`src/rtl/cpu_bus_xfer.sv`:
```
// Splits a 1/2/4-byte core load/store into little-endian narrow bus beats,
// each beat using a four-phase strobe/ready handshake with per-wait timeout.
module cpu_bus_xfer #(
  parameter int ADDR_W  = 32,
  parameter int DATA_W  = 32,
  parameter int BUS_W   = 8,
  parameter int TIMEOUT = 255
) (
  input  logic              i_clk,
  input  logic              i_rst,
  input  logic              i_req,
  input  logic              i_we,
  input  logic [1:0]        i_size,
  input  logic [ADDR_W-1:0] i_addr,
  input  logic [DATA_W-1:0] i_wdata,
  output logic              o_busy,
  output logic              o_done,
  output logic              o_err,
  output logic [DATA_W-1:0] o_rdata,
  output logic              o_bus_clk,
  output logic              o_bus_we,
  output logic [ADDR_W-1:0] o_bus_addr,
  output logic [BUS_W-1:0]  o_bus_data,
  input  logic [BUS_W-1:0]  i_bus_data,
  input  logic              i_bus_data_ready
);

  localparam int TW = (TIMEOUT < 2) ? 1 : $clog2(TIMEOUT + 1);

  typedef enum logic [1:0] {
    S_IDLE,
    S_STROBE,
    S_RELEASE
  } state_t;

  state_t            r_state;
  logic [1:0]        r_beat;
  logic [1:0]        r_last;
  logic [DATA_W-1:0] r_wdata;
  logic [TW-1:0]     r_tcnt;

  logic       w_illegal;
  logic       w_tmo;
  logic [1:0] w_last;

  assign w_illegal = (i_size == 2'd3) ||
                     ((BUS_W << i_size) > DATA_W);

  // Abort when the cycle now ending would be the TIMEOUT-th spent waiting.
  assign w_tmo = (TIMEOUT != 0) &&
                 ((32'(r_tcnt) + 32'd1) == 32'(TIMEOUT));

  always_comb begin
    w_last = 2'd0;
    unique case (i_size)
      2'd1:    w_last = 2'd1;
      2'd2:    w_last = 2'd3;
      default: w_last = 2'd0;
    endcase
  end

  always_ff @(posedge i_clk or posedge i_rst) begin
    if (i_rst) begin
      r_state    <= S_IDLE;
      r_beat     <= '0;
      r_last     <= '0;
      r_wdata    <= '0;
      r_tcnt     <= '0;
      o_busy     <= 1'b0;
      o_done     <= 1'b0;
      o_err      <= 1'b0;
      o_rdata    <= '0;
      o_bus_clk  <= 1'b0;
      o_bus_we   <= 1'b0;
      o_bus_addr <= '0;
      o_bus_data <= '0;
    end else begin
      o_done <= 1'b0;
      o_err  <= 1'b0;
      unique case (r_state)
        S_IDLE: begin
          if (i_req) begin
            o_rdata <= '0;
            if (w_illegal) begin
              o_done <= 1'b1;
              o_err  <= 1'b1;
            end else begin
              o_busy     <= 1'b1;
              o_bus_clk  <= 1'b1;
              o_bus_we   <= i_we;
              o_bus_addr <= i_addr;
              o_bus_data <= i_wdata[BUS_W-1:0];
              r_wdata    <= i_wdata >> BUS_W;
              r_beat     <= '0;
              r_last     <= w_last;
              r_tcnt     <= '0;
              r_state    <= S_STROBE;
            end
          end
        end
        S_STROBE: begin
          if (i_bus_data_ready) begin
            if (!o_bus_we)
              o_rdata[r_beat*BUS_W +: BUS_W] <= i_bus_data;
            o_bus_clk <= 1'b0;
            r_tcnt    <= '0;
            r_state   <= S_RELEASE;
          end else if (w_tmo) begin
            o_bus_clk <= 1'b0;
            o_busy    <= 1'b0;
            o_done    <= 1'b1;
            o_err     <= 1'b1;
            r_state   <= S_IDLE;
          end else begin
            r_tcnt <= r_tcnt + 1'b1;
          end
        end
        S_RELEASE: begin
          if (!i_bus_data_ready) begin
            r_tcnt <= '0;
            if (r_beat == r_last) begin
              o_busy  <= 1'b0;
              o_done  <= 1'b1;
              r_state <= S_IDLE;
            end else begin
              r_beat     <= r_beat + 1'b1;
              o_bus_addr <= o_bus_addr + 1'b1;
              o_bus_data <= r_wdata[BUS_W-1:0];
              r_wdata    <= r_wdata >> BUS_W;
              o_bus_clk  <= 1'b1;
              r_state    <= S_STROBE;
            end
          end else if (w_tmo) begin
            o_busy  <= 1'b0;
            o_done  <= 1'b1;
            o_err   <= 1'b1;
            r_state <= S_IDLE;
          end else begin
            r_tcnt <= r_tcnt + 1'b1;
          end
        end
        default: r_state <= S_IDLE;
      endcase
    end
  end

endmodule

```
`config.mk`:
```
export PLATFORM = ihp-sg13g2
export DESIGN_NAME = cpu_bus_xfer
export DESIGN_NICKNAME = d
export VERILOG_FILES = /design/src/rtl/cpu_bus_xfer.sv
export SDC_FILE = /design/constraint.sdc
export NUM_CORES = 1
export LEC_CHECK = 0
export ABC_AREA = 0
export BUFFER_PORTS_ARGS = -buffer_cell sg13g2_buf_2
export CELL_PAD_IN_SITES_DETAIL_PLACEMENT = 0
export CELL_PAD_IN_SITES_GLOBAL_PLACEMENT = 1
export CORE_UTILIZATION = 40
export DETAILED_ROUTE_END_ITERATION = 6
export PLACE_DENSITY_LB_ADDON = 0.1
export SETUP_SLACK_MARGIN = 0.2
export SLEW_MARGIN = 20
export SYNTH_ARGS = -nofsm -noshare
export SYNTH_HDL_FRONTEND = slang
export SYNTH_SLANG_ARGS = --single-unit
export TNS_END_PERCENT = 30
```
`constraint.sdc`:
```
create_clock -name i_clk -period 5.48 [get_ports i_clk]
set_clock_uncertainty 0.05 [all_clocks]
set_input_delay 0.274 -clock i_clk [delete_from_list [all_inputs] [get_ports i_clk]]
set_output_delay 0.274 -clock i_clk [all_outputs]
set_load 0.05 [all_outputs]
```
Word level (Yosys, flattened, before mapping) --
Cells that the tools add are included.
Storage, ports and cells: flip-flop bits (word level) 123, latch bits 0, RAM bits 0, bits in read-only memories 0, input bits 79, output and inout bits 77, word-level logic and storage cells 111, memories 0
Cells by class: $add $sub $neg 5, $mul 0, divide/modulo/power cells 0, magnitude comparators 1, equality and inequality tests 16, shift-type cells 3, mux-type cells 60, bitwise operators 1, reduce and logical (&&, ||, !) cells 12
Operators with widths (number):
- $mux W32 | 11
- $pmux W32 S2 | 3
- $mux W8 | 9
- $neg A5 Y34 | 1
- $shift A8 B34 Y32 const A | 1
- $shiftx A8 B34 Y32 | 1
- $add A32 B1 Y32 const B | 1
- $bwmux W32 | 1
- $gt A32 B7 Y1 const B | 1
- $shl A4 B2 Y32 const A | 1
- $pmux W8 S3 | 1
- $mux W1 | 18
- $mux W2 | 9
- $pmux W8 S2 | 1
- $ne A2 B2 Y1 const B | 7
- $pmux W1 S3 | 4
- $reduce_and A5 Y1 | 2
- $add A8 B1 Y9 const B | 1
- $eq A9 B8 Y1 const B | 1
- $add A8 B1 Y8 const B | 1
- $pmux W2 S2 | 2
- $eq A2 B2 Y1 const B | 3
- $ne A3 B3 Y1 const B | 2
- $pmux W2 S3 | 1
- other kinds (12) | 15

Depth between registers and ports, before layout --
Gate-level depths: netlist of the first run.
depth in word-level cells 6, mapped depth 10, gate-level depth less buffers 5

Least setup slack after synthesis of the first run --
No wires, ideal clock.
path kind reg2reg, start point register o_bus_addr[12], end point register o_bus_addr[28], setup time 0.139 ns, arrival 1.346 ns, data required time 5.291 ns, slack 3.945 ns, cell stages (with the launch flop) 9, buffers on the path 3, period minus slack after synthesis 1.535 ns, path through dfrbpq_1 and4_1 buf_8 and4_1 buf_1 and3_1 buf_2 nand4_1 a221oi_1
Between the ends: cells in the longest elaborated chain, start to end 4
RTL lines:
- start, declared | RTL line 22 | output logic [ADDR_W-1:0] o_bus_addr,
- start signal, assigned | RTL line 91 | o_bus_addr <= i_addr;
- start signal, assigned | RTL line 127 | o_bus_addr <= o_bus_addr + 1'b1;
- $add A32 B1 Y32 | RTL line 127
- $mux W32 | RTL line 121 | if (r_beat == r_last) begin
- $mux W32 | RTL line 119 | if (!i_bus_data_ready) begin
- $pmux W32 S2 | RTL line 80 | unique case (r_state)
Every way passes these cells. The select of a mux whose other input is x is not followed. A chain may end at the register's enable or synchronous reset.

Final worst setup path of the first run --
start point register r_state[0], end point register o_bus_addr[10]
Between the ends: cells in the longest elaborated chain, start to end 3, elaborated cells between the ends (all ways) 9, those cells by class 5 x eq/ne; 1 x mux; 3 x reduce/logical
RTL lines:
- start, declared | RTL line 36 | state_t r_state;
- start signal, assigned | RTL line 64 | r_state <= S_IDLE;
- start signal, assigned | RTL line 97 | r_state <= S_STROBE;
- start signal, assigned | RTL line 107 | r_state <= S_RELEASE;
- $eq A2 B2 Y1 or $logic_not A2 Y1 (tied branches) | RTL line 80
- $ne A2 B2 Y1 (no line) or $reduce_bool A2 Y1 (tied branches)
- $reduce_and A5 Y1 (no line)
Several ways; a longest one is shown, not always the timed one.

==> flow_metrics.env, run 1 <==
export IMPL_status="complete, but fails checks"
export IMPL_violations="max-fanout violations"
export IMPL_syn_area_um2=10820
export IMPL_wl_per_cell_um=29.16
export IMPL_grt_overflow=0
export IMPL_crit_arrival_ns=2.12
export IMPL_p_leak_uw=0.9027
export IMPL_antenna_found_initial=0
export IMPL_worst_r2r_path_depth=10
export IMPL_routed_wl_um=24700
export IMPL_grt_max_degree=17
export IMPL_yosysSeqAreaShare=0.5207
export IMPL_cap_viol_max_count=0
export IMPL_initial_core_util=0.4055
export IMPL_whs_endpoint="r_wdata[16]$_DFFE_PP0P_"
export IMPL_core_um2=26680
export IMPL_first_global_vias=5496
export IMPL_ios=156
export IMPL_crit_slowest_cell="buf_1"
export IMPL_route_detailed_drc=0
export IMPL_ir_drop_uv=2096
export IMPL_root_buffer="buf_8"
export IMPL_crit_buf_inv=5
export IMPL_antennaDiodeCount=0
export IMPL_post_place_ws_ns=3.497
export IMPL_drt_first_pass_iters=4
export IMPL_ys_flop_type="dfrbpq_1"
export IMPL_yosys_area_top_type="dfrbpq_1"
export IMPL_hold_violations=0
export IMPL_rows=43
export IMPL_post_route_period_util=0.3531
export IMPL_grt_util_all_layers=0.08266
export IMPL_drv_fanout=1
export IMPL_synth_area_leaders="dfrbpq_1 52%, o21ai_1 8.3%, mux2_1 7.2%"
export IMPL_taps=0
export IMPL_setup_tns_ns=0
export IMPL_synth_cell_type_count=30
export IMPL_setup_viol=0
export IMPL_r2r_start="r_state[0]$_DFFE_PP0P_"
export IMPL_numPortBuffers=155
export IMPL_crit_path_max_incr_delay_ns=0.22
export IMPL_fmax_ghz=0.5168
export IMPL_final_util=0.5114
export IMPL_nets=915
export IMPL_cts_resized=0
export IMPL_cp_end_kind="flop"
export IMPL_drt_iter0_markers=269
export IMPL_rsz0062_at_grt="false"
export IMPL_cts_buffers=49
export IMPL_finish_instance_area_um2=13640
export IMPL_ant_nets=0
export IMPL_startpoint_type="flop"
export IMPL_min_path_cells=3
export IMPL_reg2reg_slack_ns=3.55
export IMPL_use_metal3=0.1402
export IMPL_timing_critical_path_max_delay_family="buffers and inverters"
export IMPL_synth_cells=629
export IMPL_metal2_usage=0.1955
export IMPL_clkSinkCount=115
export IMPL_synth_seq_cells=115
export IMPL_crit_type="reg -> reg"
export IMPL_cpMostUsedCell="buf_1"
export IMPL_grt_pass1_wl_um=37630
export IMPL_use_metal4=0
export IMPL_clock_latency_ns=0.36
export IMPL_cts_tree="built"
export IMPL_dp_hpwl_um=18960
export IMPL_avgSynthCellArea_um2=17.20
export IMPL_globalplace_congestion=0.5289
export IMPL_viasPerCell=6.099
export IMPL_yosysTopAreaCellShare=0.5207
export IMPL_slew_headroom=0.8292
export IMPL_p_per_area_nw_per_um2=295.8
export IMPL_cp_cell_sequence="buf_1, nor2b_2, and3_1, a21o_1, buf_1, buf_1, buf_1, buf_1, o21ai_1, a22oi_1"
export IMPL_die_h_um=199.5
export IMPL_period_needed_ns=1.935
export IMPL_drive_gt1_frac=0.2479
export IMPL_area_growth_pct=26.11
export IMPL_worst_pin_slew_ns=0.4282
export IMPL_worst_hold_path_type="in -> reg"
export IMPL_min_from="i_wdata[24]"
export IMPL_synth_fp_nets=708
export IMPL_die_area_um2=39790
export IMPL_netlist_top_cells_count="115 x dfrbpq_1, 99 x o21ai_1, 43 x mux2_1"
export IMPL_vias=5166
export IMPL_path_max_fanout=8
export IMPL_grt_busiest_layer="Metal2"
export IMPL_timing_rr_end="o_bus_addr[10]$_DFFE_PP0P_"
export IMPL_maxSlewViolCount=0
export IMPL_htree_levels=5
export IMPL_die_w_um=199.5
export IMPL_yosysMostFrequentCell="dfrbpq_1"
export IMPL_clk_path_buf_depth=3
export IMPL_path_clk_slew_ns=0.03
export IMPL_post_dp_cell_area_um2=12050
export IMPL_worst_ep_required_time_ns=5.66
export IMPL_ys_warn_count=1
export IMPL_timing_final_ws_setup_ns=3.545
registers in the layout, indices dropped and copies added, names as in the netlist, 2 cells and up:
signal      count
r_state         2
o_bus_data      8
o_rdata        32
o_bus_addr     32
r_last          2
r_wdata        24
r_tcnt          8
r_beat          2
cells by family after synthesis:
| logic type | synth area share |
|---|---|
| flops | 0.5207 |
| compound gates | 0.1492 |
| buf+inv | 0.06994 |
| mux | 0.07212 |
| simple gates | 0.1853 |
| xor+xnor | 0.002683 |
power by group:
| group | switching [uW] | internal (uW) |
|---|---|---|
| Combinational | 729 | 410 |
| Clock | 335 | 870 |
| Sequential | 154 | 1540 |
per-stage QoR:
step,power [uW],std cells,hold WS [ns]
3_5_place_dp,2843,784,0.2303
3_3_place_gp,2821,784,0.2275
5_1_grt,4219,847,0.007210
6_report,4036,847,0.03011
4_1_cts,4060,847,0.01308
2_1_floorplan,2561,629,0.2211
worst max path at each step:
stage                                  to              startpoint  cells after the start  slack [ns]
2_1_floorplan   o_bus_addr[0]$_DFFE_PP0P_                   i_rst                      1        2.98
3_3_place_gp   o_bus_addr[12]$_DFFE_PP0P_                   i_req                     10        3.57
3_5_place_dp   o_bus_addr[12]$_DFFE_PP0P_                   i_req                     10        3.50
4_1_cts        o_bus_addr[10]$_DFFE_PP0P_  r_state[0]$_DFFE_PP0P_                     10        3.53
5_1_grt        o_bus_addr[10]$_DFFE_PP0P_  r_state[0]$_DFFE_PP0P_                     10        3.35
6_report       o_bus_addr[10]$_DFFE_PP0P_  r_state[0]$_DFFE_PP0P_                     10        3.55
layer usage:
layer | share of wire | wire (um)
Metal3 | 0.48 | 11760
Metal4 | 0.011 | 270
Metal2 | 0.51 | 12670
Metal5 | 0 | 0
worst reg2reg max path, stage delays in order, from the launching register on:
cell and delay (ns):
dfrbpq_1 0.18, buf_1 0.14, nor2b_2 0.13, and3_1 0.21, a21o_1 0.20, buf_1 0.22, buf_1 0.19, buf_1 0.18
buf_1 0.16, o21ai_1 0.06, a22oi_1 0.08
what timing repair did:
item                                   in CTS  in global routing
setup endpoints to repair                   0                  0
hold buffers                                1                  0
endpoints found under the hold margin       1                  0
setup buffers                               0                  0
cells in the final DEF, fill, tap and decap left out, types with 2 or more instances in the layout:
cell type,n
or4_1,2
buf_16,16
nor2_1,32
nand2b_1,41
nand3_1,31
nand2_1,39
o21ai_1,99
buf_8,33
inv_1,47
a21o_1,10
mux2_1,43
buf_2,155
xnor2_1,2
nor4_2,4
dfrbpq_1,115
and3_1,6
nor4_1,3
or2_1,7
nor3_1,7
and4_1,8
nand4_1,18
and2_1,12
a21oi_1,27
nor2b_1,3
a22oi_1,17
buf_1,55
a221oi_1,11
area by class of cell:
type                            count  area [um2]
Fill cell                        1546       13040
Clock inverter                     13       70.76
Sequential cell                   115        5634
Timing Repair Buffer              211        1822
Clock buffer                       49        1504
Multi-Input combinational cell    425        4429
Inverter                           34       185.1
Note: power is estimated with default switching activity, not from simulation.
==> inputs of run 2 (changes only) <==
--- a/config.mk
+++ b/config.mk
@@ -5,11 +5,11 @@
 export SDC_FILE = /design/constraint.sdc
 export NUM_CORES = 1
 export LEC_CHECK = 0
-export ABC_AREA = 0
+export ABC_AREA = 1
 export BUFFER_PORTS_ARGS = -buffer_cell sg13g2_buf_2
 export CELL_PAD_IN_SITES_DETAIL_PLACEMENT = 0
 export CELL_PAD_IN_SITES_GLOBAL_PLACEMENT = 1
-export CORE_UTILIZATION = 40
+export CORE_UTILIZATION = 38
 export DETAILED_ROUTE_END_ITERATION = 6
 export PLACE_DENSITY_LB_ADDON = 0.1
 export SETUP_SLACK_MARGIN = 0.2
==> constraint.sdc (replaced) <==
create_clock -name i_clk -period 1.6 [get_ports i_clk]
set_clock_uncertainty 0.05 [all_clocks]
set_input_delay 0.08 -clock i_clk [delete_from_list [all_inputs] [get_ports i_clk]]
set_output_delay 0.08 -clock i_clk [all_outputs]
set_load 0.05 [all_outputs]
==> run 2 against run 1 <==
- the run ends with max-fanout violations, negative setup slack unresolved
- cell area is 15% higher
- sequential share of layout area is 5.4 points lower
- synthesized cell count is 8.4% higher
- register-to-register slack worse by 4.0 ns
- via count is 13% higher
- non-clock buffer count is 161 higher
- final cell count is 28% higher
- largest cell class unchanged
==> flow_metrics.env, run 2 <==
export IMPL_status="complete, but fails checks"
export IMPL_violations="max-fanout violations, negative setup slack"
export IMPL_r2r_start="o_bus_addr[1]$_DFFE_PP0P_"
export IMPL_yosysSeqAreaShare=0.5460
export IMPL_synth_area_leaders="dfrbpq_1 55%, o21ai_1 11%, nand2_1 8.2%"
export IMPL_final_common_cell="buf_2"
export IMPL_timing_rr_end="o_bus_addr[30]$_DFFE_PP0P_"
export IMPL_startpoint_type="flop"
export IMPL_avgSynthCellArea_um2=15.13
export IMPL_ir_drop_uv=31520
export IMPL_initial_core_util=0.3867
export IMPL_synth_cells=682
export IMPL_ant_nets=0
export IMPL_cap_viol_max_count=0
export IMPL_min_path_cells=4
export IMPL_htree_levels=5
export IMPL_fill_cells=1446
export IMPL_route_detailed_drc=0
export IMPL_grt_overflow=0
export IMPL_whs_endpoint="r_wdata[21]$_DFFE_PP0P_"
export IMPL_crit_arrival_ns=2.23
export IMPL_timing_final_ws_setup_ns=-0.4319
export IMPL_die_w_um=199.8
export IMPL_hold_violations=0
export IMPL_die_area_um2=39910
export IMPL_first_global_vias=6246
export IMPL_post_route_period_util=1.270
export IMPL_drt_first_pass_iters=4
export IMPL_largestRegisters="o_bus_addr: 32 flops, o_rdata: 32 flops, r_wdata: 24 flops"
export IMPL_reg2reg_slack_ns=-0.43
export IMPL_worst_pin_slew_ns=0.4140
export IMPL_p_leak_uw=0.8114
export IMPL_globalplace_congestion=0.5801
export IMPL_crit_type="reg -> reg"
export IMPL_worst_r2r_path_depth=18
export IMPL_rsz0062_at_grt="true"
export IMPL_ys_flop_type="dfrbpq_1"
export IMPL_worst_ep_required_time_ns=1.80
export IMPL_syn_area_um2=10320
export IMPL_clock_latency_ns=0.37
export IMPL_slew_headroom=0.8349
export IMPL_power_total_uw=15410
export IMPL_path_clk_slew_ns=0.02
export IMPL_antennaDiodeCount=0
export IMPL_area_growth_pct=52.47
export IMPL_viasPerCell=5.399
export IMPL_routed_wl_um=25630
export IMPL_vias=5836
export IMPL_setup_viol=15
export IMPL_drv_fanout=1
export IMPL_wl_per_cell_um=23.71
export IMPL_cts_tree="built"
export IMPL_fmax_ghz=0.4921
export IMPL_synth_fp_nets=761
export IMPL_dp_hpwl_um=18730
export IMPL_ios=156
export IMPL_worst_hold_path_type="in -> reg"
export IMPL_grt_max_degree=17
export IMPL_root_buffer="buf_8"
export IMPL_die_h_um=199.8
export IMPL_drt_iter0_markers=185
export IMPL_yosys_area_top_type="dfrbpq_1"
export IMPL_rows=43
export IMPL_netlist_top_cells_count="130 x o21ai_1, 116 x nand2_1, 115 x dfrbpq_1"
export IMPL_period_needed_ns=2.032
export IMPL_antenna_found_initial=0
export IMPL_drive_gt1_frac=0.2757
export IMPL_yosysMostFrequentCell="o21ai_1"
export IMPL_nets=1149
export IMPL_clk_path_buf_depth=3
export IMPL_cts_buffers=49
export IMPL_synth_cell_type_count=23
export IMPL_yosysTopAreaCellShare=0.5460
export IMPL_post_place_ws_ns=-0.4490
export IMPL_numPortBuffers=155
export IMPL_taps=0
export IMPL_ys_warn_count=1
export IMPL_cp_end_kind="flop"
export IMPL_most_common_layout_cells="173 x buf_2, 130 x o21ai_1, 107 x dfrbpq_1"
export IMPL_clkSinkCount=115
export IMPL_synth_seq_cells=115
export IMPL_p_per_area_nw_per_um2=979.3
export IMPL_path_max_fanout=8
export IMPL_grt_util_all_layers=0.08562
export IMPL_grt_pass1_wl_um=39790
export IMPL_maxSlewViolCount=0
export IMPL_core_um2=26680
export IMPL_min_from="i_wdata[29]"
[run 2: routing by layer]
layer   global-route usage  routed length [um]
Metal4            0.002109                 394
Metal5                   0                   6
Metal2              0.2102               13780
Metal3              0.1375               11450
[run 2: how the worst max path moves through the flow]
| stage | start | to | slack, ns | depth (start not counted) |
|---|---|---|---|---|
| final | o_bus_addr[1]$_DFFE_PP0P_ | o_bus_addr[30]$_DFFE_PP0P_ | -0.43 | 18 |
| after global placement | o_bus_addr[1]$_DFFE_PP0P_ | o_bus_addr[31]$_DFFE_PP0P_ | -0.38 | 17 |
| after CTS | o_bus_addr[1]$_DFFE_PP0P_ | o_bus_addr[30]$_DFFE_PP0P_ | -0.41 | 18 |
| after global routing | o_bus_addr[1]$_DFFE_PP0P_ | o_bus_addr[29]$_DFFE_PP0P_ | -0.62 | 18 |
| after detailed placement | o_bus_addr[1]$_DFFE_PP0P_ | o_bus_addr[30]$_DFFE_PP0P_ | -0.45 | 17 |
| after floorplan | o_bus_addr[1]$_DFFE_PP0P_ | o_bus_addr[29]$_DFFE_PP0P_ | -0.84 | 16 |
[run 2: timing repair]
action,4_1_cts,5_1_grt
endpoints found under the hold margin,104,0
hold buffers,80,0
cloned,0,0
endpoints found under the setup margin,92,92
pin swaps,3,37
resized for setup,30,51
setup buffers,9,14
[run 2: critical path, stage by stage (launching register included)]
cell,delay (ns)
dfrbpq_2,0.19
nand2_2,0.06
nor3_2,0.09
nand4_1,0.15
nor3_2,0.12
nand4_1,0.16
nor3_2,0.11
nand4_1,0.12
buf_2,0.12
nor3_2,0.08
nand4_1,0.11
buf_4,0.11
nor3_2,0.09
buf_8,0.11
nand2_2,0.05
nand2_2,0.03
nand3_1,0.07
nand2_1,0.06
nand2_2,0.04
[run 2: kinds of logic after synthesis]
logic type	after synthesis	share of synthesized area
xor+xnor	10	0.01407
mux	1	0.001758
compound gates	193	0.1749
buf+inv	118	0.06964
simple gates	245	0.1936
flops	115	0.5460
[run 2: per-stage QoR]
step	area, um2	cells	hold WS [ns]	setup TNS, ns	util
6_report	15730	1081	0.2166	-5.078	0.5896
5_1_grt	15730	1081	0.1783	-7.740	0.5896
4_1_cts	15440	1067	0.2005	-4.722	0.5786
3_5_place_dp	12380	916	0.2074	-4.874	0.4640
3_3_place_gp	12380	916	0.2021	-4.000	0.4640
2_1_floorplan	10320	682	0.1331	-10.52	-
[run 2: power by group]
| part | switching, uW | internal [uW] | total, uW |
|---|---|---|---|
| registers | 451 | 5440 | 5890 |
| logic | 3400 | 1960 | 5370 |
| clock network | 1160 | 2980 | 4150 |
| total | 5020 | 10400 | 15400 |
[run 2: cell type report]
type / instances / area [um2] / share of cell area
Clock buffer: 49 / 1504 / 0.09561
Multi-Input combinational cell: 449 / 4088 / 0.2598
Sequential cell: 115 / 5648 / 0.3590
Inverter: 83 / 486.3 / 0.03091
Timing Repair Buffer: 372 / 3935 / 0.2501
Clock inverter: 13 / 70.76 / 0.004498
